`src/rtl/pixel_stream_pkg.sv`:
```
// Shared types and constants for the pixel stream sink: FSM state encoding,
// default raster size and CRC-32 constants.
package pixel_stream_pkg;

    typedef enum logic [1:0] {
        SEEK_SOF = 2'd0,
        IN_LINE  = 2'd1,
        DISCARD  = 2'd2
    } sink_state_e;

    localparam int unsigned H_ACTIVE_DEF = 1024;
    localparam int unsigned V_ACTIVE_DEF = 768;

    localparam logic [31:0] CRC_POLY   = 32'h04C11DB7;
    localparam logic [31:0] CRC_INIT   = 32'hFFFFFFFF;
    localparam logic [31:0] CRC_XOROUT = 32'hFFFFFFFF;

endpackage

```
`src/rtl/pixel_stream_sink_if.sv`:
```
// AXI4-Stream video beat bundle feeding the pixel sink; the master drives beats,
// the slave returns tready.
interface pixel_stream_sink_if;

    logic [31:0] tdata;
    logic [3:0]  tkeep;
    logic        tlast;
    logic        tuser;
    logic        tvalid;
    logic        tready;

    modport master (
        output tdata, tkeep, tlast, tuser, tvalid,
        input  tready
    );

    modport slave (
        input  tdata, tkeep, tlast, tuser, tvalid,
        output tready
    );

endinterface

```
`src/rtl/pixel_crc32.sv`:
```
// Combinational CRC-32 step over one 24-bit RGB pixel, MSB first, non-reflected.
// Only compiled when PIXEL_SINK_CRC_EN is defined.
`ifdef PIXEL_SINK_CRC_EN
module pixel_crc32
    import pixel_stream_pkg::*;
(
    input  logic [31:0] crc_i,
    input  logic [23:0] data_i,
    output logic [31:0] crc_o
);

    logic [31:0] c;

    always_comb begin
        c = crc_i;
        for (int i = 23; i >= 0; i--) begin
            if (c[31] ^ data_i[5'(i)]) begin
                c = {c[30:0], 1'b0} ^ CRC_POLY;
            end else begin
                c = {c[30:0], 1'b0};
            end
        end
        crc_o = c;
    end

endmodule
`endif

```
`src/rtl/pixel_stream_sink.sv`:
```
// Video stream sink: decodes AXI-Stream pixels into (x,y)-tagged pixels, tracks framing
// errors and counts good frames. Define PIXEL_SINK_CRC_EN to add a per-frame CRC-32.
module pixel_stream_sink
    import pixel_stream_pkg::*;
#(
    parameter int unsigned H_ACTIVE = H_ACTIVE_DEF,
    parameter int unsigned V_ACTIVE = V_ACTIVE_DEF
) (
    input  logic                      aclk,
    input  logic                      aresetn,
    pixel_stream_sink_if.slave        in_stream,
    input  logic                      sink_en,
    input  logic                      clr_err,
    output logic                      pix_valid,
    output logic [23:0]               pix_rgb,
    output logic [15:0]               pix_x,
    output logic [15:0]               pix_y,
    output logic                      frame_done,
    output logic [15:0]               frame_count,
    output logic                      err_short,
    output logic                      err_long,
    output logic                      err_sof,
    output logic [31:0]               frame_crc
);

    // state    | meaning
    // SEEK_SOF | idle between frames; beats dropped until one carries tuser
    // IN_LINE  | inside a line; every accepted beat becomes a pixel
    // DISCARD  | line overran H_ACTIVE; beats dropped until tlast

    localparam logic [15:0] X_LAST = 16'(H_ACTIVE - 1);
    localparam logic [15:0] Y_LAST = 16'(V_ACTIVE - 1);

    sink_state_e state_q, state_d, cur_state;
    logic [15:0] x_q, x_d, y_q, y_d, cur_x, cur_y;
    logic        frame_err_q, frame_err_d, cur_err;
    logic        pix_valid_q, pix_valid_d;
    logic [23:0] pix_rgb_q, pix_rgb_d;
    logic [15:0] pix_x_q, pix_x_d, pix_y_q, pix_y_d;
    logic        frame_done_q, frame_done_d;
    logic [15:0] frame_count_q, frame_count_d;
    logic        err_short_q, err_short_d, err_long_q, err_long_d, err_sof_q, err_sof_d;
    logic        accept, emit, line_end, frame_end;
    logic        set_short, set_long, set_sof;
    logic [23:0] pix_data;
    logic        unused_in;

    assign in_stream.tready = sink_en;
    assign accept           = in_stream.tvalid & sink_en;
    assign pix_data         = in_stream.tdata[23:0];
    assign unused_in        = ^{in_stream.tkeep, in_stream.tdata[31:24]};

    always_comb begin
        cur_state     = state_q;
        cur_x         = x_q;
        cur_y         = y_q;
        cur_err       = frame_err_q;
        emit          = 1'b0;
        line_end      = 1'b0;
        frame_end     = 1'b0;
        set_short     = 1'b0;
        set_long      = 1'b0;
        set_sof       = 1'b0;
        pix_valid_d   = 1'b0;
        pix_rgb_d     = pix_rgb_q;
        pix_x_d       = pix_x_q;
        pix_y_d       = pix_y_q;
        frame_done_d  = 1'b0;
        frame_count_d = frame_count_q;

        // A tuser beat always starts a fresh frame; mid-frame it taints the new one.
        if (accept && in_stream.tuser) begin
            set_sof   = (state_q != SEEK_SOF);
            cur_state = IN_LINE;
            cur_x     = '0;
            cur_y     = '0;
            cur_err   = set_sof;
        end

        state_d = cur_state;
        x_d     = cur_x;
        y_d     = cur_y;

        if (accept) begin
            case (cur_state)
                IN_LINE: begin
                    emit = 1'b1;
                    if (in_stream.tlast) begin
                        set_short = (cur_x != X_LAST);
                        line_end  = 1'b1;
                    end else if (cur_x == X_LAST) begin
                        set_long = 1'b1;
                        state_d  = DISCARD;
                    end else begin
                        x_d = cur_x + 16'd1;
                    end
                end
                DISCARD:  line_end = in_stream.tlast;
                default:  ;
            endcase
        end

        frame_err_d = cur_err | set_short | set_long;

        if (line_end) begin
            x_d = '0;
            if (cur_y == Y_LAST) begin
                frame_end = 1'b1;
                state_d   = SEEK_SOF;
                y_d       = '0;
                if (!frame_err_d) begin
                    frame_done_d  = 1'b1;
                    frame_count_d = frame_count_q + 16'd1;
                end
            end else begin
                y_d     = cur_y + 16'd1;
                state_d = IN_LINE;
            end
        end

        if (emit) begin
            pix_valid_d = 1'b1;
            pix_rgb_d   = pix_data;
            pix_x_d     = cur_x;
            pix_y_d     = cur_y;
        end

        // A new error event outranks a same-cycle clear.
        err_short_d = set_short | (err_short_q & ~clr_err);
        err_long_d  = set_long  | (err_long_q  & ~clr_err);
        err_sof_d   = set_sof   | (err_sof_q   & ~clr_err);
    end

    always_ff @(posedge aclk or negedge aresetn) begin
        if (!aresetn) begin
            state_q       <= SEEK_SOF;
            x_q           <= '0;
            y_q           <= '0;
            frame_err_q   <= 1'b0;
            pix_valid_q   <= 1'b0;
            pix_rgb_q     <= '0;
            pix_x_q       <= '0;
            pix_y_q       <= '0;
            frame_done_q  <= 1'b0;
            frame_count_q <= '0;
            err_short_q   <= 1'b0;
            err_long_q    <= 1'b0;
            err_sof_q     <= 1'b0;
        end else begin
            state_q       <= state_d;
            x_q           <= x_d;
            y_q           <= y_d;
            frame_err_q   <= frame_err_d;
            pix_valid_q   <= pix_valid_d;
            pix_rgb_q     <= pix_rgb_d;
            pix_x_q       <= pix_x_d;
            pix_y_q       <= pix_y_d;
            frame_done_q  <= frame_done_d;
            frame_count_q <= frame_count_d;
            err_short_q   <= err_short_d;
            err_long_q    <= err_long_d;
            err_sof_q     <= err_sof_d;
        end
    end

`ifdef PIXEL_SINK_CRC_EN
    logic [31:0] crc_q, crc_d, crc_seed, crc_upd;
    logic [31:0] frame_crc_q, frame_crc_d;

    assign crc_seed = (accept && in_stream.tuser) ? CRC_INIT : crc_q;

    pixel_crc32 u_crc (
        .crc_i  (crc_seed),
        .data_i (pix_data),
        .crc_o  (crc_upd)
    );

    always_comb begin
        crc_d       = emit ? crc_upd : crc_seed;
        frame_crc_d = frame_crc_q;
        if (frame_end) begin
            frame_crc_d = crc_d ^ CRC_XOROUT;
        end
    end

    always_ff @(posedge aclk or negedge aresetn) begin
        if (!aresetn) begin
            crc_q       <= CRC_INIT;
            frame_crc_q <= '0;
        end else begin
            crc_q       <= crc_d;
            frame_crc_q <= frame_crc_d;
        end
    end

    assign frame_crc = frame_crc_q;
`else
    logic unused_frame_end;
    assign unused_frame_end = frame_end;
    assign frame_crc        = '0;
`endif

    assign pix_valid   = pix_valid_q;
    assign pix_rgb     = pix_rgb_q;
    assign pix_x       = pix_x_q;
    assign pix_y       = pix_y_q;
    assign frame_done  = frame_done_q;
    assign frame_count = frame_count_q;
    assign err_short   = err_short_q;
    assign err_long    = err_long_q;
    assign err_sof     = err_sof_q;

endmodule

```
`src/flat_wrapper.sv`:
```
// flat-port wrapper written by rule: the top's interface ports become plain ports
module pixel_stream_sink_flat import pixel_stream_pkg::*;
#(
    parameter int unsigned H_ACTIVE = H_ACTIVE_DEF,
    parameter int unsigned V_ACTIVE = V_ACTIVE_DEF
)
  (aclk, aresetn, sink_en, clr_err, pix_valid, pix_rgb, pix_x, pix_y, frame_done, frame_count, err_short, err_long, err_sof, frame_crc, in_stream_tdata, in_stream_tkeep, in_stream_tlast, in_stream_tuser, in_stream_tvalid, in_stream_tready);
  pixel_stream_sink_if in_stream_i ();
  input  logic aclk;
  input  logic aresetn;
  input  logic sink_en;
  input  logic clr_err;
  output logic pix_valid;
  output logic [23:0] pix_rgb;
  output logic [15:0] pix_x;
  output logic [15:0] pix_y;
  output logic frame_done;
  output logic [15:0] frame_count;
  output logic err_short;
  output logic err_long;
  output logic err_sof;
  output logic [31:0] frame_crc;
  input wire logic [$bits(in_stream_i.tdata)-1:0] in_stream_tdata;
  input wire logic [$bits(in_stream_i.tkeep)-1:0] in_stream_tkeep;
  input wire logic [$bits(in_stream_i.tlast)-1:0] in_stream_tlast;
  input wire logic [$bits(in_stream_i.tuser)-1:0] in_stream_tuser;
  input wire logic [$bits(in_stream_i.tvalid)-1:0] in_stream_tvalid;
  output wire logic [$bits(in_stream_i.tready)-1:0] in_stream_tready;
  assign in_stream_i.tdata = in_stream_tdata;
  assign in_stream_i.tkeep = in_stream_tkeep;
  assign in_stream_i.tlast = in_stream_tlast;
  assign in_stream_i.tuser = in_stream_tuser;
  assign in_stream_i.tvalid = in_stream_tvalid;
  assign in_stream_tready = in_stream_i.tready;
  pixel_stream_sink #(.H_ACTIVE(H_ACTIVE), .V_ACTIVE(V_ACTIVE)) u_core (.aclk(aclk), .aresetn(aresetn), .in_stream(in_stream_i), .sink_en(sink_en), .clr_err(clr_err), .pix_valid(pix_valid), .pix_rgb(pix_rgb), .pix_x(pix_x), .pix_y(pix_y), .frame_done(frame_done), .frame_count(frame_count), .err_short(err_short), .err_long(err_long), .err_sof(err_sof), .frame_crc(frame_crc));
endmodule
```
`config.mk`:
```
export PLATFORM = asap7
export DESIGN_NAME = pixel_stream_sink_flat
export DESIGN_NICKNAME = d
export VERILOG_FILES = /design/src/rtl/pixel_stream_pkg.sv /design/src/rtl/pixel_stream_sink_if.sv /design/src/rtl/pixel_crc32.sv /design/src/rtl/pixel_stream_sink.sv /design/src/flat_wrapper.sv
export SDC_FILE = /design/constraint.sdc
export NUM_CORES = 1
export LEC_CHECK = 0
export BUFFER_PORTS_ARGS = -buffer_cell BUFx2_ASAP7_75t_R
export CAP_MARGIN = 20
export CELL_PAD_IN_SITES_DETAIL_PLACEMENT = 0
export CELL_PAD_IN_SITES_GLOBAL_PLACEMENT = 1
export CORE_MARGIN = 1.5
export CORE_UTILIZATION = 30
export CORNER = BC
export CTS_CLUSTER_SIZE = 12
export DETAILED_ROUTE_END_ITERATION = 8
export GPL_ROUTABILITY_DRIVEN = 0
export HOLD_SLACK_MARGIN = 10.0
export PLACE_DENSITY_LB_ADDON = 0.1
export SYNTH_ARGS = -nofsm -noshare
export SYNTH_HDL_FRONTEND = slang
export SYNTH_HIERARCHICAL = 1
export SYNTH_MINIMUM_KEEP_SIZE = 0
export SYNTH_SLANG_ARGS = --single-unit
```
`constraint.sdc`:
```
# times in ps, capacitances in fF
create_clock -name aclk -period 390 [get_ports aclk]
set_clock_uncertainty 5 [all_clocks]
set_input_delay 19.5 -clock aclk [delete_from_list [all_inputs] [get_ports aclk]]
set_output_delay 19.5 -clock aclk [all_outputs]
set_load 10 [all_outputs]
```
# Word level (Yosys, flattened, before mapping)
# Cells that the tools add are included.
# totals
register_bits	112
inputBits	43
elab_cells	69
# op_classes
addsub	3
n_eq_ne	5
muxes	34
n_bitwise	11
n_reduce_logical	3
# ops
operator	n
2-to-1 mux 16 bit	9
adder 16 x 1 -> 16 bit (second input constant)	3
equality test 16 x 10 -> 1 bit (second input constant)	2
2-to-1 mux 1 bit	18
inequality test 16 x 10 -> 1 bit (second input constant)	1
2-to-1 mux 2 bit	6
OR 1 bit	5
bitwise AND 1 bit	4
AND reduction 3 bit	1
equality test 2 x 1 -> 1 bit (second input constant)	1
equality test 2 bit (second input constant)	1
NOT 1 bit	2
case mux 1 bit (2 select lines)	1
nonzero test 2 bit	1
logical AND 1 bit	1

# Logic depth before layout (Yosys ltp)
# Gate-level depths: netlist of the first run.
# depth
word_depth	12
ltp_mapped	9
ltp_nobuf	6

# Worst setup path after synthesis of the first run
# No wires, ideal clock.
# synth_timing
path_type	flip-flop to flip-flop
startpoint	reg u_core.frame_count_q[0], in the netlist u_core/frame_count[0]
endpoint	reg u_core.frame_count_q[14], in the netlist u_core/frame_count[14]
arrival_time_ps	228.6
t_required_ps	370.2
slack_ps	141.6
stages_incl_launch_ff	6
synth_period_minus_slack_ps	248.4
path_cell_list	DFFASRHQNx1 OR4x1 OR5x1 OR4x1 OR5x1 XNOR2x2
# synth_via
elab_chain_cells	1
# synth_rtl
element	line	rtl
start: declaration	pixel_stream_sink.sv:41	logic [15:0] frame_count_q, frame_count_d;
start signal: assignment	pixel_stream_sink.sv:159	frame_count_q <= frame_count_d;
adder 16 x 1 -> 16 bit	pixel_stream_sink.sv:113	frame_count_d = frame_count_q + 16'd1;
# No other way between the ends.
# A chain may end at the register's enable or synchronous reset.

# Worst setup path in the final report of the first run
# layout_timing
startpoint	reg u_core.state_q[1]
endpoint	reg u_core.frame_count_q[14], in the netlist u_core/frame_count[14]
# layout_via
elab_chain_cells	8
word_cells_on_any_way	15
# layout_rtl
element	line	rtl
start: declaration	pixel_stream_sink.sv:34	sink_state_e state_q, state_d, cur_state;
start signal: assignment	pixel_stream_sink.sv:150	state_q <= state_d;
2-to-1 mux 2 bit	pixel_stream_sink.sv:72	if (accept && in_stream.tuser) begin
equality test 2 x 1 -> 1 bit	pixel_stream_sink.sv:85	case (cur_state)
2-to-1 mux 1 bit	pixel_stream_sink.sv:85	
2-to-1 mux 1 bit	pixel_stream_sink.sv:84	if (accept) begin
OR 1 bit (2 in series)	pixel_stream_sink.sv:103	frame_err_d = cur_err | set_short | set_long;
NOT 1 bit (no source line)	-	
AND reduction 3 bit (no source line) *	-	
# Every way passes the cells marked *; elsewhere a longest branch is shown, timed or not.

==> results of run 1 <==
-- logic make-up (layout without fill, tap and decap cells) --
family / after synthesis / in the layout
AOI/OAI and AO/OA: 88 / 88
xor gates and xnor gates: 32 / 32
buffers and inverters: 145 / 309
DFF: 112 / 112
other: 2 / 144
and+or+nand+nor: 202 / 202
-- report_power, final --
| part | internal, W | leakage, nW | switching (W) | total, W |
|---|---|---|---|---|
| combinational | 0.0000750 | 36.4 | 0.000177 | 0.000253 |
| sequential | 0.000312 | 11.8 | 0.0000174 | 0.000329 |
| clock | 0.000102 | 1.49 | 0.000154 | 0.000256 |
-- sequential cells by signal, indices dropped and copies added (netlist names), 2 cells and up --
name,cells
u_core/frame_count,16
u_core/pix_rgb,24
u_core/pix_x,16
u_core/pix_y,16
u_core/state_q,2
u_core/x_q,16
u_core/y_q,16
-- critical path: cells and delay by family, from the launching register on --
family | cells | cell delay [ps]
AOI/OAI and AO/OA | 2 | 65
xor gates and xnor gates | 2 | 59
DFF | 1 | 61
and+or+nand+nor | 2 | 74
-- metrics by stage --
step,instance area [um2],utilization [%]
after CTS,106,38.7
after detailed placement,97.6,35.6
final,106,38.7
after global routing,106,38.7
after floorplan,89.6,-
after global placement,97.6,35.6
-- Yosys cell counts --
| library cell | number | area share, % |
|---|---|---|
| OAI21x1 | 24 | 3.4 |
| TIEHIx1 | 1 | 0.052 |
| XNOR2x2 | 20 | 3.8 |
| OA21x2 | 7 | 0.86 |
| AND4x1 | 3 | 0.37 |
| BUFx2 | 56 | 4.9 |
| AND3x1 | 55 | 5.8 |
| OR4x1 | 21 | 2.6 |
| TIELOx1 | 1 | 0.052 |
| AO21x1 | 46 | 4.8 |
| AO211x2 | 1 | 0.28 |
| INVx1 | 86 | 4.5 |
| AO32x1 | 3 | 0.42 |
| NOR2x1 | 23 | 2.4 |
| OR5x1 | 9 | 1.3 |
| DFFASRHQNx1 | 112 | 51 |
| XNOR2x1 | 3 | 0.63 |
| BUFx3 | 1 | 0.10 |
| OR2x2 | 9 | 0.94 |
| BUFx4f | 1 | 0.14 |
| AOI21x1 | 3 | 0.42 |
| OA211x2 | 2 | 0.28 |
| AND3x2 | 1 | 0.12 |
| BUFx6f | 1 | 0.17 |
| AND2x2 | 18 | 1.9 |
| NAND2x1 | 15 | 1.6 |
| NOR3x1 | 2 | 0.38 |
| AOI211x1 | 2 | 0.42 |
| XOR2x2 | 9 | 1.7 |
| OR3x1 | 46 | 4.8 |
-- metal layers --
| metal | share of wire (%) | vias up | GRT usage [%] |
|---|---|---|---|
| M1 | - | 2330 | - |
| M4 | 6.5 | 86 | 1.68 |
| M5 | 3.5 | 0 | 1.50 |
| M2 | 44 | 3559 | 15.1 |
| M3 | 46 | 314 | 12.2 |
| M7 | 0 | - | 0 |
| M6 | 0 | 0 | 0 |
-- path summary, 6_finish.rpt --
path,start,end,slack [ps],depth (start not counted)
max,u_core/state_q[1]$_DFF_PN0_,u_core/frame_count[14]$_DFFE_PN0P_,102,6
min,aresetn,u_core/frame_count[6]$_DFFE_PN0P_,10,2
max reg2reg,u_core/state_q[1]$_DFF_PN0_,u_core/frame_count[14]$_DFFE_PN0P_,102,6
min reg2reg,u_core/pix_x[1]$_DFFE_PN0P_,u_core/pix_x[1]$_DFFE_PN0P_,33,1
max in group asynchronous,aresetn,u_core/pix_rgb[4]$_DFFE_PN0P_,283,3
min in group aclk,in_stream_tlast,u_core/state_q[0]$_DFF_PN0_,13,4
-- what timing repair did --
action	in CTS	in global routing
endpoints found under the hold margin	67	0
hold buffers	88	0
setup endpoints to repair	0	0
-- final cells by class --
class	count	area [um2]	share of cell area [%]
Tap cell	122	3.56	3.35
Tie cell	144	6.30	5.94
Clock buffer	12	1.46	1.37
Clock inverter	4	0.598	0.563
Timing Repair Buffer	207	15.3	14.4
Sequential cell	112	42.5	40.0
Multi-Input combinational cell	322	32.7	30.8
Inverter	86	3.76	3.54
==> key figures, run 1 <==
Die
  • Initial Utilization: 30.5%
  • Core ar.: 274 um2
  • Chip Height: slightly below 20 um
  • Die area: 387 um2
  • # rows: between 60 and 70
  • Die Wd: roughly 20 um
  • Top Ports: approximately 150

Logic synthesis
  • Mapped Cells: just under 600
  • Simple-gate portion of the synthesized area: 22.1%
  • Syn Area/Cell: about 0.14 um2
  • Synthesized-area fraction occupied by xor and xnor cells: 6.21%
  • Cell Area, Synth: about 83 um2
  • Post-synthesis sequential area ratio: 50.9%
  • Flops & latches, synth: between 100 and 150
  • Complex-gate fraction of the synthesized area: 10.9%
  • Adder-Cell Fraction of Synth Area: 0%
  • Largest family of logic cells by synthesized area: simple AND/OR/NAND/NOR gates
  • Number of library cell types mapped by synthesis: 30
  • Warnings from Yosys: 33

Timing
  • RSZ-0062 raised after global routing: no
  • Min Hold Slack: 9.51 ps
  • Setup TNS: 0 ps
  • Slew Viols, Final: 0
  • Final hold vios: 0
  • Period minus WS final: between 200 and 300 ps
  • Period utilization: 73.8%
  • Worst-margin pin slew: around 200 ps
  • Setup violators final: 0
  • PnR worst setup slack: 102 ps
  • Slew headroom: around 37%
  • Fmax: 3480 MHz

Placement
  • Pre-CTS setup slack: 98.9 ps
  • Dpl cells: slightly above 900
  • IO Port Bufs: 108
  • DP HPWL: roughly 1.4 mm

Clocking
  • CTS tree: done
  • CTS Root Buffer Type: BUFx4
  • CTS clk-pin slew, worst paths: ~25 ps
  • Clk sinks: approximately 110
  • Post-CTS sizing: 0
  • CTS Buf Count: 9
  • Worst-skew pair later-pin latency: between 50 and 60 ps
  • H-tree depth: 3
  • CTS max path bufs: 2
  • Post-CTS Setup Bufs: 0

Routing
  • WL M4: 131 um
  • DR WL/cell: about 2 um
  • Vias: 6,289
  • ANT nets after route: 0
  • Vias per cell: around 6.2
  • M3 wire length: ~940 um
  • Routed WL: ~2 mm
  • Residual DRC: 0
  • Wl on M2: slightly below 900 um
  • Iter 0 DRT Violations: about 120
  • DR pass1 iterations: 4

Critical path
  • Crit start category: flip-flop
  • Crit path max-delay cell type: DFFASRHQNx1
  • Nature of the critical path endpoint: flip-flop
  • Crit-path cells: XOR2x2 > OAI21x1 > OR3x1 > AO211x2 > OR5x1 > XNOR2x2
  • Worst Path Required: 424 ps
  • Worst EP arrival: 322 ps
  • Crit path largest cell delay: between 60 and 70 ps
  • Kind of critical path: reg -> reg
  • Worst Path Max Fanout: 16

Power and ir drop
  • Leakage: between 40 and 50 nW
  • PwrDens: 7890 mW/mm2
  • Worst vdd ir: about 3.5 mV
  • Final Power: approximately 0.00084 W

Global route
  • Overall routing resource usage: roughly 6.3%
  • Largest net degree at the start of global routing: 56
  • Number of global-route vias before repair: ~6,000
  • Grt ovf: 0
  • First-pass GRT wire length: around 3.1 mm

Job
  • Total of max-cap violations: 0

Final layout
  • Post-layout instance count excluding filler cells: ~1,000
  • Ant. Diodes: 0
  • FILL cells: ~1,400
  • Layout net count: 925
  • Share of cells above drive strength 1: between 30% and 40%
  • Synth-to-layout area growth: 27.2%
  • Commonest non-fill, non-tap cells in the layout: BUFx2, DFFASRHQNx1, TIEHIx1, INVx1, AND3x1
  • Commonest non-fill, non-tap cell in the layout: BUFx2

Worst hold path
  • HP Class: in -> async

Outcome
  • Status: completed
Power figures use the tool's default switching activity.
==> run 2, diff against run 1 <==
==> constraint.sdc (replaced) <==
# times in ps, capacitances in fF
create_clock -name aclk -period 280 [get_ports aclk]
set_clock_uncertainty 5 [all_clocks]
set_input_delay 14 -clock aclk [delete_from_list [all_inputs] [get_ports aclk]]
set_output_delay 14 -clock aclk [all_outputs]
set_load 10 [all_outputs]
==> key figures, run 2 (synthesized netlist as in run 1, its figures left out) <==
Final layout
  • Ant. Diodes: 0 (unchanged)
  • Commonest non-fill, non-tap cell in the layout: BUFx2
  • Share of cells above drive strength 1: 35.9% (+3.2 points)
  • Commonest non-fill, non-tap cells in the layout: BUFx2, DFFASRHQNx1, TIEHIx1, INVx1, AND3x1
  • Layout net count: 969 (+4.8%)
  • Synth-to-layout area growth: 31.5%
  • Number of flip-flops in the largest register: 24 (unchanged)
  • FILL cells: 1,462 (+2.0%)
  • Final core utilization: 40.0% (+1.3 points)

Die
  • Initial Utilization: 30.5% (unchanged)
  • Die area: 387 um2 (unchanged)
  • # rows: 61 (unchanged)
  • Chip Height: 19.7 um (unchanged)
  • Die Wd: 19.7 um (unchanged)
  • Core ar.: 274 um2 (unchanged)
  • Top Ports: 153 (unchanged)

Critical path
  • Nature of the critical path endpoint: flip-flop
  • Worst Path Max Fanout: 12 (-4)
  • Reg2reg setup slack: 16 ps (-86 ps)
  • Crit path to: u_core/frame_count[2]$_DFFE_PN0P_
  • Crit path largest cell delay: 49 ps (-12 ps)
  • Crit start category: flip-flop
  • WP buf/inv: 1 (+1)
  • Worst EP arrival: 299 ps (-23 ps)
  • Worst Path Required: 315 ps (-109 ps)
  • Worst Setup SP: u_core/x_q[8]$_DFF_PN0_
  • R2R Path Start: u_core/x_q[8]$_DFF_PN0_
  • Crit path max-delay cell type: DFFASRHQNx1
  • Crit-path cells: OR2x2 > OR5x1 > OR3x1 > AO211x2 > BUFx3 > OR3x1 > XNOR2x2
  • Reg2Reg Depth: 7 (+1)
  • Crit-path leading delay family: simple AND/OR/NAND/NOR gates
  • WP depth: 7 (+1)
  • Reg2Reg Capture Point: u_core/frame_count[2]$_DFFE_PN0P_
  • Kind of critical path: reg -> reg
  • Most used cell along the critical path: OR3x1

Timing
  • Setup violators final: 0 (unchanged)
  • Min Hold Slack: 12.2 ps (+2.69 ps)
  • Period minus WS final: 264 ps (-23.9 ps)
  • Slew headroom: 62.4% (+26 points)
  • Period utilization: 94.2% (+20 points)
  • Slew Viols, Final: 0 (unchanged)
  • Worst-margin pin slew: 120 ps (-81.8 ps)
  • Setup TNS: 0 ps (unchanged)
  • PnR worst setup slack: 16.2 ps (-86.1 ps)
  • RSZ-0062 raised after global routing: no
  • Final hold vios: 0 (unchanged)
  • Fmax: 3790 MHz (+9.1%)

Placement
  • DP HPWL: 1.47 mm (+3.0%)
  • Pre-CTS setup slack: 22.3 ps (-76.7 ps)
  • IO Port Bufs: 108 (unchanged)

Clocking
  • Worst-skew pair later-pin latency: 53 ps (about the same)
  • CTS clk-pin slew, worst paths: 28 ps (+2 ps)
  • CTS max path bufs: 2 (unchanged)
  • CTS Buf Count: 9 (unchanged)
  • CTS Root Buffer Type: BUFx4
  • Clk sinks: 112 (unchanged)
  • CTS tree: done
  • Post-CTS sizing: 0 (unchanged)
  • H-tree depth: 3 (unchanged)
  • Post-CTS Setup Bufs: 0 (unchanged)
  • CTS Hold Bufs: 114 (+30%)

Job
  • Total of max-cap violations: 0 (unchanged)

Routing
  • ANT nets after route: 0 (unchanged)
  • Routed WL: 2.11 mm (+4.3%)
  • Wl on M2: 908 um (+2.5%)
  • M3 wire length: 994 um (+6.0%)
  • Vias: 6,489 (+3.2%)
  • WL M4: 140 um (+6.9%)
  • Vias per cell: 6.16 (-1.1%)
  • DR WL/cell: 2.01 um (about the same)
  • Residual DRC: 0 (unchanged)
  • DR pass1 iterations: 4 (unchanged)
  • Iter 0 DRT Violations: 188 (+61%)

Global route
  • Largest net degree at the start of global routing: 57 (+1.8%)
  • First-pass GRT wire length: 3.28 mm (+4.3%)
  • Overall routing resource usage: 6.58% (+0.33 points)
  • Number of global-route vias before repair: 6,093 (+2.9%)
  • Grt ovf: 0 (unchanged)

Power and ir drop
  • PwrDens: 10,600 mW/mm2 (+34%)
  • Worst vdd ir: 4.21 mV (+21%)
  • Leakage: 53.2 nW (+7.1%)
  • Final Power: 0.00116 W (+39%)

Worst hold path
  • HP Class: in -> async

Outcome
  • Status: completed
[run 2: cell count changes in the layout (fill, tap and decap cells not counted)]
| cell | previous run | this run |
|---|---|---|
| BUFx12 | 2 | 0 |
| BUFx2 | 197 | 223 |
| BUFx3 | 10 | 26 |
| BUFx6f | 1 | 3 |
| CKINVDCx5p33 | 1 | 0 |
| CKINVDCx6p67 | 0 | 2 |
| INVx3 | 1 | 2 |
[run 2: metrics by stage]
step	std cells	instance area, um2
global route	1053	110
finish	1053	110
detailed placement	923	99.3
floorplan	723	89.6
global placement	923	99.3
CTS	1053	110
[run 2: final cells by class]
cell class / instances / area [um2] / share of cell area [%]
tap: 122 / 3.56 / 3.24
clock inverter: 6 / 1.05 / 0.957
tie: 144 / 6.30 / 5.74
clock buffer: 10 / 0.991 / 0.904
multi-input combinational: 322 / 32.7 / 29.8
timing repair buffer: 251 / 18.9 / 17.2
inverter: 86 / 3.76 / 3.43
sequential: 112 / 42.5 / 38.7
[run 2: how the worst min path moves through the flow]
stage | from | slack (ps) | cells past startpoint | end
5_1_grt | aresetn | 11 | 5 | u_core/pix_rgb[11]$_DFFE_PN0P_
3_5_place_dp | in_stream_tdata[19] | 26 | 2 | u_core/pix_rgb[19]$_DFFE_PN0P_
3_3_place_gp | in_stream_tdata[19] | 26 | 2 | u_core/pix_rgb[19]$_DFFE_PN0P_
6_report | aresetn | 12 | 5 | u_core/pix_rgb[11]$_DFFE_PN0P_
4_1_cts | in_stream_tdata[10] | 10 | 6 | u_core/pix_rgb[10]$_DFFE_PN0P_
2_1_floorplan | aresetn | -8 | 0 | u_core/err_long$_DFF_PN0_
[run 2: power by group]
group	total, W	switching, W	internal [W]
combinational	0.000380	0.000257	0.000123
sequential	0.000456	0.0000217	0.000434
clock	0.000328	0.000227	0.000102
[run 2: layer usage]
metal / share of wire (%) / up-vias / global-route usage (%)
M6: 0 / 0 / 0
M3: 47 / 340 / 12.8
M1: - / 2418 / -
M2: 43 / 3645 / 16.0
M7: 0 / - / 0
M4: 6.6 / 86 / 1.52
M5: 3.4 / 0 / 1.75
[run 2: worst min-delay path, delay by kind of cell]
kind | cells | cell delay [ps]
buf+inv | 5 | 77
